$ cat src/rtl/cpu_ctrl_pkg.sv
// Shared control constants for the CPU sequencer and the instruction decoder:
// state encoding, opcode values, counter widths and small helpers.
package cpu_ctrl_pkg;

  localparam int unsigned STATE_W = 3;
  localparam int unsigned OP_W    = 8;
  localparam int unsigned CNT_W   = 16;
  localparam int unsigned WAIT_W  = 8;

  localparam logic [STATE_W-1:0] ST_IDLE   = 3'd0;
  localparam logic [STATE_W-1:0] ST_FETCH  = 3'd1;
  localparam logic [STATE_W-1:0] ST_DECODE = 3'd2;
  localparam logic [STATE_W-1:0] ST_EXEC   = 3'd3;
  localparam logic [STATE_W-1:0] ST_MEM    = 3'd4;
  localparam logic [STATE_W-1:0] ST_WB     = 3'd5;
  localparam logic [STATE_W-1:0] ST_HALTED = 3'd6;

  localparam logic [OP_W-1:0] OP_HALT  = 8'h00;
  localparam logic [OP_W-1:0] OP_LOAD  = 8'h01;
  localparam logic [OP_W-1:0] OP_STORE = 8'h02;
  localparam logic [OP_W-1:0] OP_ADD   = 8'h03;
  localparam logic [OP_W-1:0] OP_JUMP  = 8'h04;
  localparam logic [OP_W-1:0] OP_LOADI = 8'h05;

  typedef struct packed {
    logic fetch;
    logic decode;
    logic exec;
    logic wb;
  } stage_en_t;

  // Increment that sticks at all-ones instead of wrapping.
  function automatic logic [CNT_W-1:0] sat_inc(input logic [CNT_W-1:0] v);
    return (v == '1) ? v : v + CNT_W'(1);
  endfunction

endpackage

$ cat src/rtl/cpu_sequencer_if.sv
// Control/memory handshake bundle between the sequencer and its environment.
interface cpu_sequencer_if;
  import cpu_ctrl_pkg::*;

  logic              start;
  logic              halt_req;
  logic [OP_W-1:0]   opcode;
  logic              mem_ack;
  logic              mem_req;
  logic              mem_we;
  logic              fetch_en;
  logic              decode_en;
  logic              exec_en;
  logic              wb_en;
  logic              pc_inc;
  logic              pc_load;
  logic              halted;
  logic              bus_err;
  logic [CNT_W-1:0]  cycle_count;
  logic [CNT_W-1:0]  instr_count;

  modport master (
    input  start, halt_req, opcode, mem_ack,
    output mem_req, mem_we, fetch_en, decode_en, exec_en, wb_en,
           pc_inc, pc_load, halted, bus_err, cycle_count, instr_count
  );

  modport slave (
    output start, halt_req, opcode, mem_ack,
    input  mem_req, mem_we, fetch_en, decode_en, exec_en, wb_en,
           pc_inc, pc_load, halted, bus_err, cycle_count, instr_count
  );

endinterface

$ cat src/rtl/mem_wait_timer.sv
// Counts consecutive cycles spent waiting for a memory acknowledge and flags
// the cycle in which the wait would reach TIMEOUT.
module mem_wait_timer
  import cpu_ctrl_pkg::*;
#(
  parameter int unsigned TIMEOUT = 15
) (
  input  logic clk,
  input  logic rst,
  input  logic clear_i,
  input  logic count_i,
  output logic expired_o
);

  logic [WAIT_W-1:0] cnt_q, cnt_d;

  always_comb begin
    cnt_d = cnt_q;
    if (clear_i) begin
      cnt_d = '0;
    end else if (count_i) begin
      cnt_d = cnt_q + WAIT_W'(1);
    end
  end

  always_ff @(posedge clk or posedge rst) begin
    if (rst) begin
      cnt_q <= '0;
    end else begin
      cnt_q <= cnt_d;
    end
  end

  // An ack in the final cycle suppresses count_i, so the ack wins.
  assign expired_o = count_i && (cnt_q == WAIT_W'(TIMEOUT - 1));

endmodule

$ cat src/rtl/cpu_sequencer.sv
// Multi-cycle instruction sequencer: fetch, decode, execute, optional memory
// and write-back phases, with halt handling and a sticky memory timeout.
module cpu_sequencer
  import cpu_ctrl_pkg::*;
#(
  parameter int unsigned MEM_TIMEOUT = 15
) (
  input  logic                  clk,
  input  logic                  rst,
  cpu_sequencer_if.master       bus
);

  logic [STATE_W-1:0] state_q, state_d;
  logic [OP_W-1:0]    op_q, op_d;
  logic [CNT_W-1:0]   cyc_q, cyc_d;
  logic [CNT_W-1:0]   instr_q, instr_d;
  logic               bus_err_q, bus_err_d;

  logic      waiting_c, expired_c, timer_clear_c, timer_count_c;
  logic      active_c, retire_c, boundary_c;
  stage_en_t stage_c;

  assign waiting_c     = (state_q == ST_FETCH) || (state_q == ST_MEM);
  assign timer_count_c = waiting_c && !bus.mem_ack;
  assign timer_clear_c = (state_d != state_q);
  assign active_c      = (state_q >= ST_FETCH) && (state_q <= ST_WB);

  mem_wait_timer #(.TIMEOUT(MEM_TIMEOUT)) u_wait (
    .clk       (clk),
    .rst       (rst),
    .clear_i   (timer_clear_c),
    .count_i   (timer_count_c),
    .expired_o (expired_c)
  );

  always_ff @(posedge clk or posedge rst) begin
    if (rst) begin
      state_q   <= ST_IDLE;
      op_q      <= '0;
      cyc_q     <= '0;
      instr_q   <= '0;
      bus_err_q <= 1'b0;
    end else begin
      state_q   <= state_d;
      op_q      <= op_d;
      cyc_q     <= cyc_d;
      instr_q   <= instr_d;
      bus_err_q <= bus_err_d;
    end
  end

  // Next-state logic; boundary_c marks an instruction boundary.
  always_comb begin
    state_d    = state_q;
    op_d       = op_q;
    bus_err_d  = bus_err_q;
    retire_c   = 1'b0;
    boundary_c = 1'b0;
    case (state_q)
      ST_IDLE: begin
        if (bus.halt_req) begin
          state_d = ST_HALTED;
        end else if (bus.start) begin
          state_d = ST_FETCH;
        end
      end
      ST_FETCH: begin
        if (bus.mem_ack) begin
          state_d = ST_DECODE;
        end else if (expired_c) begin
          state_d   = ST_HALTED;
          bus_err_d = 1'b1;
        end
      end
      ST_DECODE: state_d = ST_EXEC;
      ST_EXEC: begin
        op_d = bus.opcode;
        case (bus.opcode)
          OP_HALT: begin
            state_d  = ST_HALTED;
            retire_c = 1'b1;
          end
          OP_LOAD, OP_ADD, OP_STORE: state_d = ST_MEM;
          OP_LOADI:                  state_d = ST_WB;
          default:                   boundary_c = 1'b1;
        endcase
      end
      ST_MEM: begin
        if (bus.mem_ack) begin
          if ((op_q == OP_LOAD) || (op_q == OP_ADD)) begin
            state_d = ST_WB;
          end else begin
            boundary_c = 1'b1;
          end
        end else if (expired_c) begin
          state_d   = ST_HALTED;
          bus_err_d = 1'b1;
        end
      end
      ST_WB:     boundary_c = 1'b1;
      ST_HALTED: state_d = ST_HALTED;
      default:   state_d = ST_IDLE;
    endcase
    if (boundary_c) begin
      retire_c = 1'b1;
      state_d  = bus.halt_req ? ST_HALTED : ST_FETCH;
    end
  end

  assign instr_d = retire_c ? instr_q + CNT_W'(1) : instr_q;
  assign cyc_d   = active_c ? sat_inc(cyc_q) : cyc_q;

  // Output decode from the registered state, plus mem_ack for pc_inc.
  always_comb begin
    stage_c     = '0;
    bus.mem_req = 1'b0;
    bus.mem_we  = 1'b0;
    bus.pc_inc  = 1'b0;
    bus.pc_load = 1'b0;
    case (state_q)
      ST_FETCH: begin
        stage_c.fetch = 1'b1;
        bus.mem_req   = 1'b1;
        bus.pc_inc    = bus.mem_ack;
      end
      ST_DECODE: stage_c.decode = 1'b1;
      ST_EXEC: begin
        stage_c.exec = 1'b1;
        bus.pc_load  = (bus.opcode == OP_JUMP);
      end
      ST_MEM: begin
        bus.mem_req = 1'b1;
        bus.mem_we  = (op_q == OP_STORE);
      end
      ST_WB:   stage_c.wb = 1'b1;
      default: stage_c = '0;
    endcase
  end

  assign bus.fetch_en    = stage_c.fetch;
  assign bus.decode_en   = stage_c.decode;
  assign bus.exec_en     = stage_c.exec;
  assign bus.wb_en       = stage_c.wb;
  assign bus.halted      = (state_q == ST_HALTED);
  assign bus.bus_err     = bus_err_q;
  assign bus.cycle_count = cyc_q;
  assign bus.instr_count = instr_q;

endmodule

$ cat src/flat_wrapper.sv
// flat-port wrapper written by rule: the top's interface ports become plain ports
module cpu_sequencer_flat import cpu_ctrl_pkg::*;
#(
  parameter int unsigned MEM_TIMEOUT = 15
)
  (clk, rst, bus_start, bus_halt_req, bus_opcode, bus_mem_ack, bus_mem_req, bus_mem_we, bus_fetch_en, bus_decode_en, bus_exec_en, bus_wb_en, bus_pc_inc, bus_pc_load, bus_halted, bus_bus_err, bus_cycle_count, bus_instr_count);
  cpu_sequencer_if bus_i ();
  input  logic clk;
  input  logic rst;
  input wire logic [$bits(bus_i.start)-1:0] bus_start;
  input wire logic [$bits(bus_i.halt_req)-1:0] bus_halt_req;
  input wire logic [$bits(bus_i.opcode)-1:0] bus_opcode;
  input wire logic [$bits(bus_i.mem_ack)-1:0] bus_mem_ack;
  output wire logic [$bits(bus_i.mem_req)-1:0] bus_mem_req;
  output wire logic [$bits(bus_i.mem_we)-1:0] bus_mem_we;
  output wire logic [$bits(bus_i.fetch_en)-1:0] bus_fetch_en;
  output wire logic [$bits(bus_i.decode_en)-1:0] bus_decode_en;
  output wire logic [$bits(bus_i.exec_en)-1:0] bus_exec_en;
  output wire logic [$bits(bus_i.wb_en)-1:0] bus_wb_en;
  output wire logic [$bits(bus_i.pc_inc)-1:0] bus_pc_inc;
  output wire logic [$bits(bus_i.pc_load)-1:0] bus_pc_load;
  output wire logic [$bits(bus_i.halted)-1:0] bus_halted;
  output wire logic [$bits(bus_i.bus_err)-1:0] bus_bus_err;
  output wire logic [$bits(bus_i.cycle_count)-1:0] bus_cycle_count;
  output wire logic [$bits(bus_i.instr_count)-1:0] bus_instr_count;
  assign bus_i.start = bus_start;
  assign bus_i.halt_req = bus_halt_req;
  assign bus_i.opcode = bus_opcode;
  assign bus_i.mem_ack = bus_mem_ack;
  assign bus_mem_req = bus_i.mem_req;
  assign bus_mem_we = bus_i.mem_we;
  assign bus_fetch_en = bus_i.fetch_en;
  assign bus_decode_en = bus_i.decode_en;
  assign bus_exec_en = bus_i.exec_en;
  assign bus_wb_en = bus_i.wb_en;
  assign bus_pc_inc = bus_i.pc_inc;
  assign bus_pc_load = bus_i.pc_load;
  assign bus_halted = bus_i.halted;
  assign bus_bus_err = bus_i.bus_err;
  assign bus_cycle_count = bus_i.cycle_count;
  assign bus_instr_count = bus_i.instr_count;
  cpu_sequencer #(.MEM_TIMEOUT(MEM_TIMEOUT)) u_core (.clk(clk), .rst(rst), .bus(bus_i));
endmodule
$ cat config.mk
export PLATFORM = asap7
export DESIGN_NAME = cpu_sequencer_flat
export DESIGN_NICKNAME = d
export VERILOG_FILES = /design/src/rtl/cpu_ctrl_pkg.sv /design/src/rtl/cpu_sequencer_if.sv /design/src/rtl/mem_wait_timer.sv /design/src/rtl/cpu_sequencer.sv /design/src/flat_wrapper.sv
export SDC_FILE = /design/constraint.sdc
export NUM_CORES = 1
export LEC_CHECK = 0
export BUFFER_PORTS_ARGS = -buffer_cell BUFx4_ASAP7_75t_R
export CAP_MARGIN = 40
export CORE_MARGIN = 1.2
export CORE_UTILIZATION = 40
export CORNER = BC
export CTS_CLUSTER_DIAMETER = 50
export DETAILED_ROUTE_END_ITERATION = 8
export PLACE_DENSITY = 0.76
export SLEW_MARGIN = 40
export SYNTH_ARGS = -nofsm -noshare
export SYNTH_HDL_FRONTEND = slang
export SYNTH_SLANG_ARGS = --single-unit
$ cat constraint.sdc
# times in ps, capacitances in fF
create_clock -name clk -period 220 [get_ports clk]
set_input_delay 44 -clock clk [delete_from_list [all_inputs] [get_ports clk]]
set_output_delay 44 -clock clk [all_outputs]
set_load 3 [all_outputs]
$ cat asap7_excerpts/config.mk
# From asap7/config.mk (excerpt)
# The design's config.mk overrides what is set with ?=.
export DONT_USE_CELLS          = *x1p*_ASAP7* *xp*_ASAP7*
export DONT_USE_CELLS          += SDF* ICG*
export PLACE_DENSITY ?= 0.60
export MIN_ROUTING_LAYER       ?= M2
export MIN_CLK_ROUTING_LAYER   ?= M4
export MAX_ROUTING_LAYER       ?= M7
$ cat asap7_excerpts/tech.lef
# From asap7/lef/asap7_tech_1x_201209.lef (excerpt)
LAYER M1
  TYPE ROUTING ;
  DIRECTION VERTICAL ;
  PITCH 0.036 ;
  WIDTH 0.018 ;
END M1
LAYER M2
  TYPE ROUTING ;
  DIRECTION HORIZONTAL ;
  WIDTH 0.018 ;
  PITCH 0.045 0.036 ;
END M2
LAYER M3
  TYPE ROUTING ;
  DIRECTION VERTICAL ;
  PITCH 0.036 ;
  WIDTH 0.018 ;
END M3
LAYER M4
  TYPE ROUTING ;
  DIRECTION HORIZONTAL ;
  PITCH 0.048 ;
  WIDTH 0.024 ;
END M4
LAYER M5
  TYPE ROUTING ;
  DIRECTION VERTICAL ;
  PITCH 0.048 ;
  WIDTH 0.024 ;
END M5
LAYER M6
  TYPE ROUTING ;
  DIRECTION HORIZONTAL ;
  PITCH 0.064 ;
  WIDTH 0.032 ;
END M6
LAYER M7
  TYPE ROUTING ;
  DIRECTION VERTICAL ;
  PITCH 0.064 ;
  WIDTH 0.032 ;
  TYPE ROUTING ;
  DIRECTION VERTICAL ;
END M7
# From asap7/lef/asap7sc7p5t_28_R_1x_220121a.lef (excerpt)
SITE asap7sc7p5t
  CLASS CORE ;
  SIZE 0.054 BY 0.270 ;
END asap7sc7p5t
$ cat asap7_excerpts/setRC.tcl
# From asap7/setRC.tcl (excerpt)
# kohm/um and fF/um, for estimates until the routed wires are extracted.
set_layer_rc -layer M2 -resistance 4.62311E-02 -capacitance 1.84542E-01
set_layer_rc -layer M3 -resistance 3.63251E-02 -capacitance 1.53955E-01
set_layer_rc -layer M4 -resistance 2.03083E-02 -capacitance 1.89434E-01
set_layer_rc -layer M5 -resistance 1.93005E-02 -capacitance 1.71593E-01
set_layer_rc -layer M6 -resistance 1.18619E-02 -capacitance 1.76146E-01
set_layer_rc -layer M7 -resistance 1.25311E-02 -capacitance 1.47030E-01
set_wire_rc -signal -resistance 3.23151E-02 -capacitance 1.73323E-01
set_wire_rc -clock -resistance 5.13971E-02 -capacitance 1.44549E-01
$ cat asap7_excerpts/cells.lib
/* Parts of the Liberty data used for synthesis and timing (excerpt, values as in the source).
   Cells: for some kinds of gate, the type with the most total area after synthesis of the first
   run. It also covers part of the worst setup path after synthesis of the first run. Delay tables
   are given for some arcs of that path, cut to the rows and columns near its slews and loads. The
   other tables are samples, cut to their first index points. Units and nominal conditions, the same
   in each file, are given once. Other cells, attributes and tables are omitted. */
/* asap7/lib/NLDM/asap7sc7p5t_INVBUF_RVT_FF_nldm_220122.lib.gz */
library (asap7sc7p5t_INVBUF_RVT_FF_nldm_211120) {
  delay_model : table_lookup;
  capacitive_load_unit (1,ff);
  leakage_power_unit : "1pW";
  time_unit : "1ps";
  voltage_unit : "1V";
  input_threshold_pct_fall : 50;
  input_threshold_pct_rise : 50;
  nom_temperature : 0;
  nom_voltage : 0.77;
  output_threshold_pct_fall : 50;
  output_threshold_pct_rise : 50;
  slew_lower_threshold_pct_fall : 10;
  slew_lower_threshold_pct_rise : 10;
  slew_upper_threshold_pct_fall : 90;
  slew_upper_threshold_pct_rise : 90;
  operating_conditions (PVT_0P77V_0C) {
    process : 1;
    temperature : 0;
    voltage : 0.77;
  }
  lu_table_template (delay_template_7x7_x1) {
    variable_1 : input_net_transition;
    variable_2 : total_output_net_capacitance;
  }
  cell (BUFx3_ASAP7_75t_R) {
    area : 0.08748;
    pin (Y) {
      direction : output;
      function : "A";
      timing () {
        related_pin : "A";
        timing_sense : positive_unate;
        timing_type : combinational;
        cell_fall (delay_template_7x7_x1) {
          index_1 ("10, 20, 40, 80");
          index_2 ("2.88, 5.76, 11.52");
          values ( \
            "15.4008, 18.1104, 22.91", \
            "18.4813, 21.196, 26.0084", \
            "23.1935, 26.0286, 30.9357", \
            "29.7985, 32.795, 37.8172" \
          );
        }
      }
    }
    pin (A) {
      direction : input;
      capacitance : 0.693513;
      rise_capacitance : 0.693366;
      fall_capacitance : 0.693513;
    }
  }
  cell (INVx1_ASAP7_75t_R) {
    area : 0.04374;
    leakage_power () {
      value : 32.6162;
    }
    pin (Y) {
      direction : output;
      function : "!A";
    }
    pin (A) {
      direction : input;
      capacitance : 0.683716;
      rise_capacitance : 0.683678;
      fall_capacitance : 0.683716;
    }
  }
}
/* asap7/lib/NLDM/asap7sc7p5t_SIMPLE_RVT_FF_nldm_211120.lib.gz */
library (asap7sc7p5t_SIMPLE_RVT_FF_nldm_250407) {
  lu_table_template (delay_template_7x7) {
    variable_1 : input_net_transition;
    variable_2 : total_output_net_capacitance;
  }
  power_lut_template (power_template_7x7) {
    variable_1 : input_transition_time;
    variable_2 : total_output_net_capacitance;
  }
  cell (AND2x2_ASAP7_75t_R) {
    area : 0.08748;
    pin (Y) {
      direction : output;
      function : "(A * B)";
      timing () {
        related_pin : "A";
        timing_sense : positive_unate;
        timing_type : combinational;
        cell_rise (delay_template_7x7) {
          index_1 ("5, 10");
          index_2 ("1.44, 2.88, 5.76");
          values ( \
            "14.6598, 17.17, 21.5001", \
            "15.6383, 18.1461, 22.4705" \
          );
        }
      }
    }
    pin (A) {
      direction : input;
      capacitance : 0.565527;
      rise_capacitance : 0.565527;
      fall_capacitance : 0.554236;
    }
    pin (B) {
      direction : input;
      capacitance : 0.577011;
      rise_capacitance : 0.576139;
      fall_capacitance : 0.577011;
    }
  }
  cell (NAND2x1_ASAP7_75t_R) {
    area : 0.08748;
    cell_leakage_power : 73.0228;
    leakage_power () {
      value : 73.0228;
    }
    pin (Y) {
      direction : output;
      function : "(!A) + (!B)";
      timing () {
        related_pin : "B";
        timing_sense : negative_unate;
        timing_type : combinational;
        cell_fall (delay_template_7x7) {
          index_1 ("10, 20, 40");
          index_2 ("1.44, 2.88, 5.76");
          values ( \
            "8.04685, 11.0664, 16.9149", \
            "9.95867, 13.8238, 19.9753", \
            "12.2779, 17.3905, 25.3686" \
          );
        }
      }
    }
    pin (A) {
      direction : input;
      capacitance : 1.07898;
      rise_capacitance : 1.07898;
      fall_capacitance : 1.04531;
    }
    pin (B) {
      direction : input;
      capacitance : 1.08055;
      rise_capacitance : 1.07894;
      fall_capacitance : 1.08055;
    }
  }
  cell (OR3x1_ASAP7_75t_R) {
    area : 0.08748;
    pin (Y) {
      direction : output;
      function : "(A) + (B) + (C)";
      timing () {
        related_pin : "C";
        timing_sense : positive_unate;
        timing_type : combinational;
        cell_fall (delay_template_7x7) {
          index_1 ("20, 40, 80");
          index_2 ("0.72, 1.44, 2.88");
          values ( \
            "22.3352, 24.8895, 29.1497", \
            "24.8863, 27.5249, 31.9081", \
            "28.8688, 31.6153, 36.1276" \
          );
        }
      }
    }
    pin (A) {
      direction : input;
      capacitance : 0.653695;
      rise_capacitance : 0.653695;
      fall_capacitance : 0.652467;
    }
    pin (B) {
      direction : input;
      capacitance : 0.613187;
      rise_capacitance : 0.60146;
      fall_capacitance : 0.613187;
    }
    pin (C) {
      direction : input;
      capacitance : 0.646268;
      rise_capacitance : 0.633163;
      fall_capacitance : 0.646268;
    }
  }
  cell (OR5x1_ASAP7_75t_R) {
    area : 0.11664;
    pin (Y) {
      direction : output;
      function : "(A) + (B) + (C) + (D) + (E)";
      timing () {
        related_pin : "E";
        timing_sense : positive_unate;
        timing_type : combinational;
        cell_fall (delay_template_7x7) {
          index_1 ("10, 20");
          index_2 ("2.88, 5.76");
          values ( \
            "40.6736, 49.1681", \
            "42.1233, 50.6051" \
          );
        }
      }
    }
    pin (A) {
      direction : input;
      capacitance : 0.56734;
      rise_capacitance : 0.56734;
      fall_capacitance : 0.565436;
    }
    pin (B) {
      direction : input;
      capacitance : 0.522478;
      rise_capacitance : 0.511084;
      fall_capacitance : 0.522478;
    }
    pin (C) {
      direction : input;
      capacitance : 0.520474;
      rise_capacitance : 0.508527;
      fall_capacitance : 0.520474;
    }
    pin (D) {
      direction : input;
      capacitance : 0.52088;
      rise_capacitance : 0.508005;
      fall_capacitance : 0.52088;
    }
    pin (E) {
      direction : input;
      capacitance : 0.561649;
      rise_capacitance : 0.547954;
      fall_capacitance : 0.561649;
    }
  }
  cell (XNOR2x2_ASAP7_75t_R) {
    area : 0.16038;
    cell_leakage_power : 154.365;
    leakage_power () {
      value : 154.365;
    }
    pin (Y) {
      direction : output;
      function : "(A * B) + (!A * !B)";
      internal_power () {
        related_pin : "B";
        rise_power (power_template_7x7) {
          index_1 ("5, 10");
          index_2 ("1.44, 2.88");
          values ( \
            "1.28126, 1.30148", \
            "1.26902, 1.28803" \
          );
        }
      }
    }
    pin (A) {
      direction : input;
      capacitance : 1.08224;
      rise_capacitance : 1.07583;
      fall_capacitance : 1.08224;
    }
    pin (B) {
      direction : input;
      capacitance : 1.01434;
      rise_capacitance : 1.01434;
      fall_capacitance : 0.918217;
    }
  }
  cell (XOR2x2_ASAP7_75t_R) {
    area : 0.16038;
    pin (Y) {
      direction : output;
      function : "(A * !B) + (!A * B)";
      timing () {
        related_pin : "B";
        timing_sense : non_unate;
        timing_type : combinational;
        cell_rise (delay_template_7x7) {
          index_1 ("10, 20, 40");
          index_2 ("1.44, 2.88, 5.76");
          values ( \
            "25.3921, 28.0178, 32.4869", \
            "28.3523, 30.9757, 35.4471", \
            "32.7811, 35.3928, 39.8584" \
          );
        }
      }
    }
    pin (A) {
      direction : input;
      capacitance : 0.995826;
      rise_capacitance : 0.918719;
      fall_capacitance : 0.995826;
    }
    pin (B) {
      direction : input;
      capacitance : 1.08174;
      rise_capacitance : 1.08174;
      fall_capacitance : 1.0752;
    }
  }
}
/* asap7/lib/NLDM/asap7sc7p5t_SEQ_RVT_FF_nldm_220123.lib */
library (asap7sc7p5t_SEQ_RVT_FF_nldm_220123) {
  lu_table_template (delay_template_7x7) {
    variable_1 : input_net_transition;
    variable_2 : total_output_net_capacitance;
  }
  power_lut_template (passive_power_template_7x1) {
    variable_1 : input_transition_time;
  }
  cell (DFFASRHQNx1_ASAP7_75t_R) {
    area : 0.37908;
    leakage_power () {
      value : 190.671;
    }
    pin (QN) {
      direction : output;
      function : "IQN";
      timing () {
        related_pin : "CLK";
        timing_sense : non_unate;
        timing_type : rising_edge;
        cell_fall (delay_template_7x7) {
          index_1 ("5, 10");
          index_2 ("2.88, 5.76, 11.52");
          values ( \
            "46.7566, 56.3899, 71.9257", \
            "48.2945, 57.9249, 73.4601" \
          );
        }
      }
    }
    pin (CLK) {
      direction : input;
      capacitance : 0.503152;
      rise_capacitance : 0.503152;
      fall_capacitance : 0.502958;
      internal_power () {
        when : "(!D * !RESETN * !SETN * !QN)";
        rise_power (passive_power_template_7x1) {
          index_1 ("5, 10");
          values ( \
            "0.3345, 0.32966" \
          );
        }
      }
    }
    pin (D) {
      direction : input;
      capacitance : 0.623429;
      rise_capacitance : 0.623429;
      fall_capacitance : 0.620511;
    }
    pin (RESETN) {
      direction : input;
      capacitance : 0.802909;
      rise_capacitance : 0.802909;
      fall_capacitance : 0.800303;
    }
    pin (SETN) {
      direction : input;
      capacitance : 1.16446;
      rise_capacitance : 1.16211;
      fall_capacitance : 1.16446;
    }
    ff (IQN,IQNN) {
      clear : "!SETN";
      clocked_on : "CLK";
      next_state : "!D";
      preset : "!RESETN";
    }
  }
}
Yosys cells after proc, flatten, opt, wreduce, memory -nomap -nowiden. Cells that the tools add are included.

Bits in registers: 52. Input port bits: 13. Logic and storage cells: 71.

$add $sub $neg: 3. Order comparisons: 2. Eq/ne operators: 17. Multiplexer cells: 27. Bitwise operators: 2. Reduce and logical (&&, ||, !) cells: 14.

Operators with widths (count): 16-bit by 1-bit adder with 16-bit output, second input constant (2); 8-bit by 2-bit equality test with 1-bit output, second input constant (4); 3-bit two-way mux (8); 3-bit one-hot mux with 7 select lines (1); 16-bit equality test, second input constant (1); 8-bit by 1-bit equality test with 1-bit output, second input constant (2); 8-bit by 3-bit equality test with 1-bit output, second input constant (2); 8-bit two-way mux (2); 1-bit two-way mux (14); 3-bit equality test, second input constant (3); 3-bit one-hot mux with 3 select lines (1); 8-bit by 1-bit adder with 8-bit output, second input constant (1); 8-bit by 4-bit equality test with 1-bit output, second input constant (1); 8-bit zero test (1); 3-bit by 2-bit equality test with 1-bit output, second input constant (2); 5-bit OR reduction (1); 3-bit by 1-bit equality test with 1-bit output, second input constant (1); 3-bit by 1-bit greater-or-equal comparator with 1-bit output, second input constant (1); 3-bit less-or-equal comparator, second input constant (1); 1-bit logical AND (3); 3-bit zero test (1); 3-bit inequality test (1); 1-bit one-hot mux with 3 select lines (1); 3-bit AND reduction (1); 7 further kinds (9).

Logic depth before layout (Yosys ltp). Gate-level depths: netlist of the first run.

Depth in word-level cells: 10. Gate-level depth with buffers: 9. Depth with buffers taken out: 8.

Cells and area by module. From an unflattened synthesis of the first run, not the netlist that was laid out.

Cell total of the unflattened synthesis: 290. Area, all modules: 42.297 um^2.

Modules (own cells, without submodules): cpu_sequencer (times used 1, cells each 249, area an instance 36.100 um^2, sequential area each 16.680 um^2); mem_wait_timer (times used 1, cells each 41, area an instance 6.196 um^2, sequential area each 3.033 um^2).

Least setup slack after synthesis of the first run. No wires, ideal clock.

Kind: flip-flop to flip-flop. Start: reg u_core.state_q[2]. End: reg u_core.u_wait.cnt_q[7]. Arrival: 244.1 ps. Slack: -38.8 ps. Stages on the path, launching flop included: 9. Path buffers: 1. Period minus slack after synthesis: 258.8 ps. Cell sequence: DFFASRHQNx1 > BUFx3 > XOR2x2 > AND3x2 > NAND2x1 > OR5x1 > OR3x1 > XOR2x2 > AND2x2.

Longest elaborated chain between the ends: 10. Elaborated cells between the ends (all ways): 23. Those cells by class: eq/ne: 7; mux: 11; reduce/logical: 5.

RTL lines: start: declaration (line cpu_sequencer.sv:13) `logic [STATE_W-1:0] state_q, state_d;`; start signal: assignment (line cpu_sequencer.sv:44) `state_q <= state_d;`; 3-bit by 1-bit equality test with 1-bit output / 3-bit equality test (equally long branches) (line cpu_sequencer.sv:23, cpu_sequencer.sv:59); 1-bit logical OR (line cpu_sequencer.sv:23) `assign waiting_c = (state_q == ST_FETCH) || (state_q == ST_MEM);`; 1-bit logical AND (line cpu_sequencer.sv:24) `assign timer_count_c = waiting_c && !bus.mem_ack;`; 1-bit logical AND (line mem_wait_timer.sv:35) `assign expired_o = count_i && (cnt_q == WAIT_W'(TIMEOUT - 1));`; 3-bit two-way mux (line cpu_sequencer.sv:70, cpu_sequencer.sv:95); 3-bit two-way mux, on equally long branches (line cpu_sequencer.sv:89, cpu_sequencer.sv:68); 3-bit one-hot mux with 7 select lines (line cpu_sequencer.sv:59) `case (state_q)`; 3-bit two-way mux (line cpu_sequencer.sv:104) `if (boundary_c) begin`; 3-bit inequality test (line cpu_sequencer.sv:25) `assign timer_clear_c = (state_d != state_q);`; 8-bit two-way mux / 2-bit nonzero test (equally long branches); end signal: assignment (line mem_wait_timer.sv:30) `cnt_q <= cnt_d;`; end: declaration (line mem_wait_timer.sv:15) `logic [WAIT_W-1:0] cnt_q, cnt_d;`.

Several ways; a longest one is shown, not always the timed one. A chain may end at the register's enable or synchronous reset.

Worst setup path in the final report of the first run.
Start: reg u_core.state_q[2]. End: out bus_pc_load.

Longest elaborated chain between the ends: 2.

RTL lines: 3-bit by 2-bit equality test with 1-bit output (line cpu_sequencer.sv:120) `case (state_q)`; 1-bit two-way mux (line cpu_sequencer.sv:120); end: declaration (line flat_wrapper.sv:21) `output wire logic [$bits(bus_i.pc_load)-1:0] bus_pc_load;`.

No other way between the ends.

Cells and area after synthesis of the first run, for the excerpt's cell types.
Cells by type: DFFASRHQNx1 (count 52, area 19.712 um^2); XNOR2x2 (count 19, area 3.047 um^2); INVx1 (count 47, area 2.056 um^2); NAND2x1 (count 18, area 1.575 um^2); OR3x1 (count 17, area 1.487 um^2); AND2x2 (count 11, area 0.962 um^2); OR5x1 (count 8, area 0.933 um^2); XOR2x2 (count 4, area 0.642 um^2); BUFx3 (count 4, area 0.350 um^2); other types (28) (count 104, area 11.635 um^2); all cells (count 284, area 42.399 um^2).

Cell delays on the worst setup path before layout of the first run. No wires, ideal clock.

Kind: flip-flop to flip-flop. Clock arrival at the launching flip-flop: 0.0 ps.

Arcs: DFFASRHQNx1 (arc CLK -> QN, edges rise -> fall, input transition 0.0 ps, fanout 3, output load 2.96 fF, arc delay 45.5 ps); BUFx3 (arc A -> Y, edges fall -> fall, input transition 27.2 ps, fanout 10, output load 7.89 fF, arc delay 24.7 ps); XOR2x2 (arc A -> Y, edges fall -> rise, input transition 16.6 ps, fanout 2, output load 1.22 fF, arc delay 26.3 ps); AND3x2 (arc C -> Y, edges rise -> rise, input transition 8.4 ps, fanout 4, output load 3.23 fF, arc delay 24.9 ps); NAND2x1 (arc B -> Y, edges rise -> fall, input transition 15.8 ps, fanout 5, output load 3.51 fF, arc delay 14.0 ps); OR5x1 (arc E -> Y, edges fall -> fall, input transition 20.0 ps, fanout 4, output load 3.45 fF, arc delay 43.8 ps); OR3x1 (arc C -> Y, edges fall -> fall, input transition 25.5 ps, fanout 2, output load 1.73 fF, arc delay 26.5 ps); XOR2x2 (arc B -> Y, edges fall -> rise, input transition 13.9 ps, fanout 1, output load 0.57 fF, arc delay 24.9 ps); AND2x2 (arc A -> Y, edges rise -> rise, input transition 6.5 ps, fanout 1, output load 0.62 fF, arc delay 13.5 ps).

Arrival: 244.1 ps. Required time: 205.3 ps. Slack: -38.8 ps.

==> impl_metrics.tcl, run 1 <==
set metrics [dict create \
    run_status "finished, violations left" \
    violations "setup timing" \
    hold_viol 0 \
    critical-path-max-stage-delay_ps 51 \
    area_delta_synth_final_pct 48.5 \
    yosys_warnings 1 \
    power_mw 2.09 \
    ios 55 \
    r2r_slack_ps -36 \
    cp_num_buf_inv 6 \
    drt-vias-per-instance 5.96 \
    fp.dieW_um 12.7 \
    cp.depth 8 \
    route.vias.total 3312 \
    startpoint_type "register" \
    critical_path.cell_chain "INVx2, OR3x1, BUFx3, BUFx6f, BUFx6f, OR5x1, INVx1, BUFx4f" \
    clock_latency_ps 46 \
    vdd_drop_max_mv 12.8 \
    holdWs_ps 16.8 \
    coreArea_um2 102 \
    max_slew.worst_pin.slew_ps 69.0 \
    wirelength_um 886 \
    crit_path_start "u_core.state_q[2]" \
    synthTopCellsByArea "DFFASRHQNx1 46%, XNOR2x2 7.2%, INVx1 4.8%" \
    arrival_ps 219 \
    clockBufferDepth 2 \
    crit_fanout 3 \
    synth_top_flop_cell "DFFASRHQNx1" \
    layout_common_cells "74 x BUFx3, 52 x DFFASRHQNx1, 52 x TIEHIx1" \
    m3_usage 0.137 \
    cp_top_family "buffers and inverters" \
    drc 0 \
    cts_made_buffers 5 \
    rsz0062_at_grt "true" \
    layout_commonest_cell "BUFx3" \
    yosysTopAreaCellShare 0.465 \
    ys_ff_latch 52 \
    drv_cap 0 \
    clkTransAtPathRegs_ps 35 \
    cts_max_level 2 \
    slew-limit-headroom 0.784 \
    dp_hpwl_um 649 \
    reg2reg_to "u_core.u_wait.cnt_q[1]" \
    synthCells 284 \
    r2r_start "u_core.state_q[2]" \
    synth.avg_cell_area_um2 0.149 \
    drive_above_1_share 0.496 \
    finalCritPeriodShare 1.19 \
    synthArstFlopShare 1.00 \
    critPathSlowestCell "DFFASRHQNx1" \
    endpoint "bus_pc_load" \
    slew_violations 0 \
    start_util 0.416 \
    grt_pass1_vias 3196 \
    finClkSkew_ps 5.58 \
    routedWlPerCell_um 1.59 \
    ant_nets 0 \
    power_per_cell_area_mw_per_mm2 33200 \
    grt_start_max_net_pins 53 \
    crit_required_ps 176 \
    criticalPathCategory "register to output pin" \
    p_leak_nw 39.3 \
    end_kind "output pin" \
    r2r_cells 11 \
    track_usage 0.0672 \
    yosysSeqAreaShare 0.465 \
    fin_ws_ps -42.5 \
    setup_viol 37 \
    root_buffer "BUFx2" \
    grt_use_m2 0.151 \
    use_m4 0.0203 \
    min_period_ps 263 \
    n_antenna_cell 0 \
    grt.overflow.total 0 \
    drtIter0Drc 19 \
    dr.pass1.iters 2 \
    grt_pass1_wl_um 1450 \
    netlist-cell-type-count 37 \
    rows 37 \
    nNetsFinal 494 \
    cts_tree "done" \
    grt.busiest_layer "M2" \
    die_h_um 12.7 \
    portBuffers 54 \
    hp-class "primary input to register" \
    clock_sinks 52 \
    synth_area_leader_cell "DFFASRHQNx1" \
    die_area_um2 161 \
    synth.cell_area_um2 42.4 \
    gp_congestion 0.537 \
    cpMostUsedCell "BUFx6f" \
    fmax_mhz 3810 \
]
## worst min path at each step
stage | slack (ps) | startpoint | endpoint | cells after the start
6_report | 17 | bus_opcode[4] | u_core.op_q[4] | 2
5_1_grt | 14 | bus_opcode[4] | u_core.op_q[4] | 2
4_1_cts | 16 | bus_opcode[4] | u_core.op_q[4] | 2
3_5_place_dp | 40 | u_core.bus.cycle_count[15] | u_core.bus.cycle_count[15] | 1
3_3_place_gp | 39 | u_core.bus.cycle_count[15] | u_core.bus.cycle_count[15] | 1
2_1_floorplan | 38 | u_core.bus.cycle_count[15] | u_core.bus.cycle_count[15] | 1
## cells in the mapped netlist, types with 5 or more instances
cell type     n
DFFASRHQNx1  52
INVx1        47
XNOR2x2      19
NAND2x1      18
OR3x1        17
AND3x1       14
AND2x2       11
OAI21x1      11
OA21x2       10
OR2x2         9
OR5x1         8
OR4x1         7
AO21x1        6
XNOR2x1       6
NOR2x1        5
## kinds of logic after synthesis
family	count (synthesis)	synth area share
compound gates	40	0.118
xor+xnor	29	0.112
buf+inv	57	0.0691
other cells	1	0.00103
simple gates	105	0.236
flops	52	0.465
## power by group
group | leakage, nW | switching (mW) | internal (mW)
Combinational | 33.0 | 0.587 | 0.825
Clock | 0.413 | 0.127 | 0.0420
Sequential | 5.88 | 0.0700 | 0.439
Total | 39.3 | 0.784 | 1.31
## cell type report
type | instances | area (um^2)
fill | 501 | 39.0
multi-input combinational | 175 | 20.6
sequential | 52 | 19.7
timing repair buffer | 146 | 15.3
inverter | 49 | 2.29
tie | 52 | 2.27
tap | 74 | 2.16
clock buffer | 5 | 0.365
clock inverter | 3 | 0.262
## per-layer routing
| layer | routed length [um] | share of wire |
|---|---|---|
| M3 | 453 | 0.51 |
| M7 | 0 | 0 |
| M5 | 22 | 0.025 |
| M6 | 0 | 0 |
| M2 | 335 | 0.38 |
| M4 | 74 | 0.084 |
## metrics by stage
| step | utilization | std cells | worst slack, ps | instance area (um^2) | TNS (ps) |
|---|---|---|---|---|---|
| 3_3_place_gp | 0.566 | 523 | -35.5 | 57.7 | -554 |
| 6_report | 0.618 | 556 | -42.5 | 63.0 | -622 |
| 2_1_floorplan | - | 335 | -29.1 | 44.8 | -379 |
| 4_1_cts | 0.600 | 548 | -43.2 | 61.2 | -518 |
| 5_1_grt | 0.618 | 556 | -50.2 | 63.0 | -829 |
| 3_5_place_dp | 0.566 | 523 | -36.9 | 57.7 | -591 |
## state kept, by name (all words and copies together), names as in the netlist
register                count
u_core.bus.cycle_count     16
u_core.bus.instr_count     16
u_core.op_q                 8
u_core.u_wait.cnt_q         8
u_core.state_q              3
u_core.bus.bus_err          1
## repair_timing
item / in CTS / in global routing
setup buffers: 17 / 9
endpoints found under the setup margin: 37 / 41
pin swaps: 41 / 26
cloned: 3 / 0
resized for setup: 40 / 19
hold buffers: 0 / 0
No activity file was read; power rests on OpenSTA's default activity.
==> inputs of run 2 (changes only) <==
--- a/config.mk
+++ b/config.mk
@@ -7,12 +7,14 @@
 export LEC_CHECK = 0
 export BUFFER_PORTS_ARGS = -buffer_cell BUFx4_ASAP7_75t_R
 export CAP_MARGIN = 40
+export CELL_PAD_IN_SITES_DETAIL_PLACEMENT = 1
+export CELL_PAD_IN_SITES_GLOBAL_PLACEMENT = 1
 export CORE_MARGIN = 1.2
 export CORE_UTILIZATION = 40
 export CORNER = BC
 export CTS_CLUSTER_DIAMETER = 50
 export DETAILED_ROUTE_END_ITERATION = 8
-export PLACE_DENSITY = 0.76
+export PLACE_DENSITY = 0.88
 export SLEW_MARGIN = 40
 export SYNTH_ARGS = -nofsm -noshare
 export SYNTH_HDL_FRONTEND = slang
==> run 2 against run 1 <==
The run still ends with setup timing unresolved. Sequential power barely moved. Power fell by 3.0%. Critical path depth rose by 2. Combinational power fell by 5%. Sequential share of layout area rose by 0.44 points. Clock power rose by 4%. Via count barely moved. Clock-buffer cell count rose by 2. Final cell count rose by 0.18%. Sequential cell count did not move. Die area did not move.
==> impl_metrics.tcl, run 2 (synthesis gave the netlist of run 1 again) <==
set metrics [dict create \
    fmax_mhz 4020 \
    nNetsFinal 495 \
    clock_latency_ps 44 \
    use_m4 0.0195 \
    grt.busiest_layer "M3" \
    final_util 0.609 \
    ios 55 \
    finClkSkew_ps 5.45 \
    power_switching_share 0.370 \
    dr.pass1.iters 4 \
    portBuffers 54 \
    finalCritPeriodShare 1.13 \
    grt.overflow.total 0 \
    cts_max_level 2 \
    min_period_ps 249 \
    coreArea_um2 102 \
    finalSetupTns_ps -538 \
    reg2reg_to "u_core.bus.instr_count[14]" \
    slew_violations 0 \
    grt_start_max_net_pins 53 \
    drc 0 \
    grt_pass1_wl_um 1570 \
    run_status "finished, violations left" \
    gp_congestion 0.541 \
    hold_start "bus_opcode[6]" \
    setup_viol 33 \
    r2r_cells 10 \
    power_per_cell_area_mw_per_mm2 32600 \
    n_antenna_cell 0 \
    slew-limit-headroom 0.785 \
    drv_cap 0 \
    track_usage 0.0726 \
    fp.dieW_um 12.7 \
    r2r_start "u_core.state_q[2]" \
    hp-class "primary input to register" \
    drtIter0Drc 52 \
    area_delta_synth_final_pct 46.5 \
    hold_viol 0 \
    rows 37 \
    endpoint "u_core.bus.instr_count[14]" \
    r2r_slack_ps -29 \
    p_leak_nw 38.6 \
    fin_ws_ps -28.8 \
    layout_commonest_cell "BUFx3" \
    end_kind "register" \
    wirelength_um 966 \
    clock_sinks 52 \
    crit_path_start "u_core.state_q[2]" \
    root_buffer "BUFx2" \
    crit_required_ps 250 \
    startpoint_type "register" \
    cts_made_buffers 5 \
    arrival_ps 279 \
    violations "setup timing" \
    power_mw 2.03 \
    cts_tree "done" \
    route.vias.total 3313 \
    internal_power_mw 1.28 \
    pre_cts_slack_ps -35.0 \
    clockBufferDepth 2 \
    grt_pass1_vias 3352 \
    criticalPathCategory "register to register" \
    start_util 0.416 \
    ant_nets 0 \
    grt_use_m2 0.155 \
    drt-vias-per-instance 5.95 \
    drive_above_1_share 0.482 \
    m3_usage 0.158 \
    dp_hpwl_um 734 \
    power_frac_comb 0.663 \
    die_h_um 12.7 \
    routedWlPerCell_um 1.73 \
    clkPwrFrac 0.087 \
    crit_fanout 10 \
    layout_common_cells "79 x BUFx3, 52 x DFFASRHQNx1, 52 x TIEHIx1" \
    clkTransAtPathRegs_ps 35 \
    seqPwrFrac 0.250 \
    vdd_drop_max_mv 7.89 \
    rsz0062_at_grt "true" \
    max_slew.worst_pin.slew_ps 68.7 \
    die_area_um2 161 \
    switchingPower_mw 0.750 \
]
-- run 2: changes by cell type in the layout (fill, tap and decap cells not counted), sizes merged --
cell / delta
BUF: +4
INV: -2
OR3: -1
-- run 2: routing by layer --
metal,vias to the layer above,wire length [um]
M1,1280,-
M2,1852,357
M3,152,521
M4,29,66
M5,0,21
M6,0,0
M7,-,0
-- run 2: stage by stage --
step / instance area [um^2] / cells / hold WS, ps
floorplan: 44.8 / 335 / 37.9
global placement: 57.9 / 524 / 38.9
detailed placement: 57.9 / 524 / 39.7
CTS: 60.3 / 545 / 17.4
global route: 62.1 / 557 / 14.3
finish: 62.1 / 557 / 17.9
-- run 2: worst min-delay path by stage --
stage,slack (ps),depth (start not counted),to
floorplan,38,1,u_core.bus.cycle_count[15]
global placement,39,1,u_core.bus.cycle_count[15]
detailed placement,40,1,u_core.bus.cycle_count[15]
CTS,17,2,u_core.op_q[5]
global route,14,2,u_core.op_q[5]
finish,18,2,u_core.op_q[6]
-- run 2: timing repair --
action / in CTS / in global routing
gates cloned: 0 / 0
hold buffers: 0 / 0
resized for setup: 18 / 7
hold endpoints to repair: 0 / 0
setup endpoints to repair: 38 / 43
pin swaps: 18 / 11
setup buffers: 14 / 12
-- run 2: final cells by class --
cell class | count | area (um^2)
Multi-Input combinational cell | 174 | 20.2
Timing Repair Buffer | 148 | 14.9
Inverter | 49 | 2.22
Clock buffer | 7 | 0.612
Tie cell | 52 | 2.27
Sequential cell | 52 | 19.7
Fill cell | 730 | 39.9
Tap cell | 74 | 2.16
Clock inverter | 1 | 0.0875
-- run 2: power groups by stage --
stage	Sequential (mW)	Combinational (mW)	Clock [mW]
after floorplan	0.530	0.742	0
after global placement	0.513	1.16	0
after detailed placement	0.516	1.18	0
after CTS	0.508	1.27	0.179
after global routing	0.515	1.40	0.189
final	0.508	1.34	0.176
-- run 2: critical path, stage by stage (launching register included) --
cell and delay (ps):
DFFASRHQNx1 50, INVx2 8, OR3x1 24, BUFx3 17, BUFx3 14, AO21x1 20
AO31x2 17, OR3x1 23, BUFx6f 16, OR5x1 36, XNOR2x1 10
==> inputs of run 3 (changes only) <==
--- a/config.mk
+++ b/config.mk
@@ -12,6 +12,7 @@
 export CORE_MARGIN = 1.2
 export CORE_UTILIZATION = 40
 export CORNER = BC
+export CTS_BUF_LIST = BUFx16f_ASAP7_75t_R
 export CTS_CLUSTER_DIAMETER = 50
 export DETAILED_ROUTE_END_ITERATION = 8
 export PLACE_DENSITY = 0.88
==> run 3 against run 2 <==
The flow still finishes with violations (setup timing). Sequential power about the same. Clock skew decreased by 2.2 ps. Largest cell class unchanged. Hold slack improved by 13 ps. Highest routed layer unchanged. Sequential cell count unchanged.
==> impl_metrics.tcl, run 3 (synthesis gave the netlist of run 1 again) <==
set metrics [dict create \
    run_status "finished, violations left" \
    violations "setup timing" \
    multiInputGateArea_um2 19.9 \
    hold_start "bus_opcode[5]" \
    ios 55 \
    grt_pass1_vias 3309 \
    fin_ws_ps -25.1 \
    end_kind "register" \
    area_delta_synth_final_pct 47.8 \
    finalCritPeriodShare 1.11 \
    n_antenna_cell 0 \
    grt.overflow.total 0 \
    startpoint_type "register" \
    p_leak_nw 39.3 \
    hold_end "u_core.op_q[5]" \
    start_util 0.416 \
    fmax_mhz 4080 \
    reg2reg_to "u_core.bus.instr_count[5]" \
    die_area_um2 161 \
    cts_hold_buf 0 \
    arrival_ps 263 \
    route.vias.total 3358 \
    r2r_cells 10 \
    vdd_drop_max_mv 9.17 \
    grt_start_max_net_pins 53 \
    seq_area_um2 19.7 \
    fp.dieW_um 12.7 \
    layout_commonest_cell "BUFx3" \
    root_buffer "BUFx16f" \
    finClkSkew_ps 3.22 \
    r2r_slack_ps -25 \
    drive_above_1_share 0.475 \
    rsz0062_at_grt "true" \
    cts_made_buffers 5 \
    clock_latency_ps 33 \
    track_usage 0.0729 \
    coreArea_um2 102 \
    routedWlPerCell_um 1.77 \
    power_per_cell_area_mw_per_mm2 34900 \
    critPathSlowestCell "DFFASRHQNx1" \
    dr.pass1.iters 3 \
    fin_cells 558 \
    max_slew.worst_pin.slew_ps 47.1 \
    dp_hpwl_um 734 \
    drtIter0Drc 50 \
    drv_cap 0 \
    rows 37 \
    cts_tree "done" \
    slew_violations 0 \
    die_h_um 12.7 \
    drt-vias-per-instance 6.02 \
    criticalPathCategory "register to register" \
    hold_viol 0 \
    layout_common_cells "86 x BUFx3, 52 x DFFASRHQNx1, 52 x TIEHIx1" \
    fill_cells 722 \
    clkTransAtPathRegs_ps 11 \
    fin_area_um2 62.7 \
    nNetsFinal 496 \
    cts_max_level 2 \
    critical-path-max-stage-delay_ps 44 \
    placed_area_um2 57.9 \
    gp_congestion 0.541 \
    pre_cts_slack_ps -35.0 \
    finalSetupTns_ps -391 \
    clockBufferDepth 2 \
    whs_path_depth 2 \
    cpMostUsedCell "BUFx3" \
    hp-class "primary input to register" \
    clock_sinks 52 \
    drc 0 \
    r2r_start "u_core.state_q[2]" \
    slew-limit-headroom 0.853 \
    critical_path.cell_chain "INVx2, OR3x1, BUFx3, BUFx6f, AO21x1, AO31x2, BUFx3, OR4x2, OR2x2, XNOR2x2" \
    portBuffers 54 \
    placedCellCount 524 \
    setup_viol 24 \
    crit_fanout 5 \
    ant_nets 0 \
    crit_required_ps 238 \
    min_period_ps 245 \
    grt_pass1_wl_um 1570 \
    wirelength_um 988 \
    power_mw 2.18 \
]
[run 3: timing repair]
item / in CTS / in global routing
pin swaps: 19 / 9
endpoints found under the setup margin: 27 / 34
cloned: 0 / 0
setup buffers: 14 / 12
gates resized for setup: 8 / 3
[run 3: worst max-delay path: cells and delay by family (launching register included)]
| kind | cells | cell delay (ps) |
|---|---|---|
| buffers and inverters | 4 | 55 |
| AO/OA/AOI/OAI | 2 | 35 |
| AND/OR/NAND/NOR | 3 | 75 |
| flip-flops | 1 | 44 |
| XOR/XNOR | 1 | 20 |
[run 3: per-layer routing]
layer | vias up | GRT usage | routed length [um] | part of all wire
M7 | - | 0 | 0 | 0
M6 | 0 | 0 | 0 | 0
M5 | 0 | 0.0151 | 17 | 0.017
M4 | 26 | 0.0217 | 67 | 0.068
M3 | 160 | 0.159 | 534 | 0.54
M2 | 1891 | 0.156 | 368 | 0.37
M1 | 1281 | - | - | -
[run 3: worst max-delay path by stage]
stage,depth (start not counted),slack (ps),startpoint,end
final,10,-25,u_core.state_q[2],u_core.bus.instr_count[5]
after global routing,10,-32,u_core.state_q[2],u_core.bus.instr_count[14]
after CTS,10,-23,u_core.state_q[2],u_core.bus.instr_count[14]
after detailed placement,8,-35,bus_opcode[7],u_core.bus.instr_count[14]
after global placement,8,-33,bus_opcode[7],u_core.bus.instr_count[14]
after floorplan,8,-29,u_core.state_q[2],u_core.bus.instr_count[14]
[run 3: through the flow]
step            util  hold slack, ps
6_report       0.614            31.4
5_1_grt        0.614            30.2
4_1_cts        0.600            31.7
3_5_place_dp   0.568            39.7
3_3_place_gp   0.568            38.9
2_1_floorplan      -            37.9
[run 3: cell type report]
class,instances,share of cell area
Tap cell,74,0.0344
Timing Repair Buffer,149,0.233
Sequential cell,52,0.315
Multi-Input combinational cell,174,0.318
Tie cell,52,0.0363
Clock inverter,3,0.00303
Inverter,49,0.0347
Clock buffer,5,0.0256
[run 3: where the power goes]
| part | internal, mW | switching [mW] | total [mW] |
|---|---|---|---|
| registers | 0.443 | 0.0678 | 0.511 |
| clock network | 0.212 | 0.140 | 0.352 |
| logic | 0.762 | 0.559 | 1.32 |
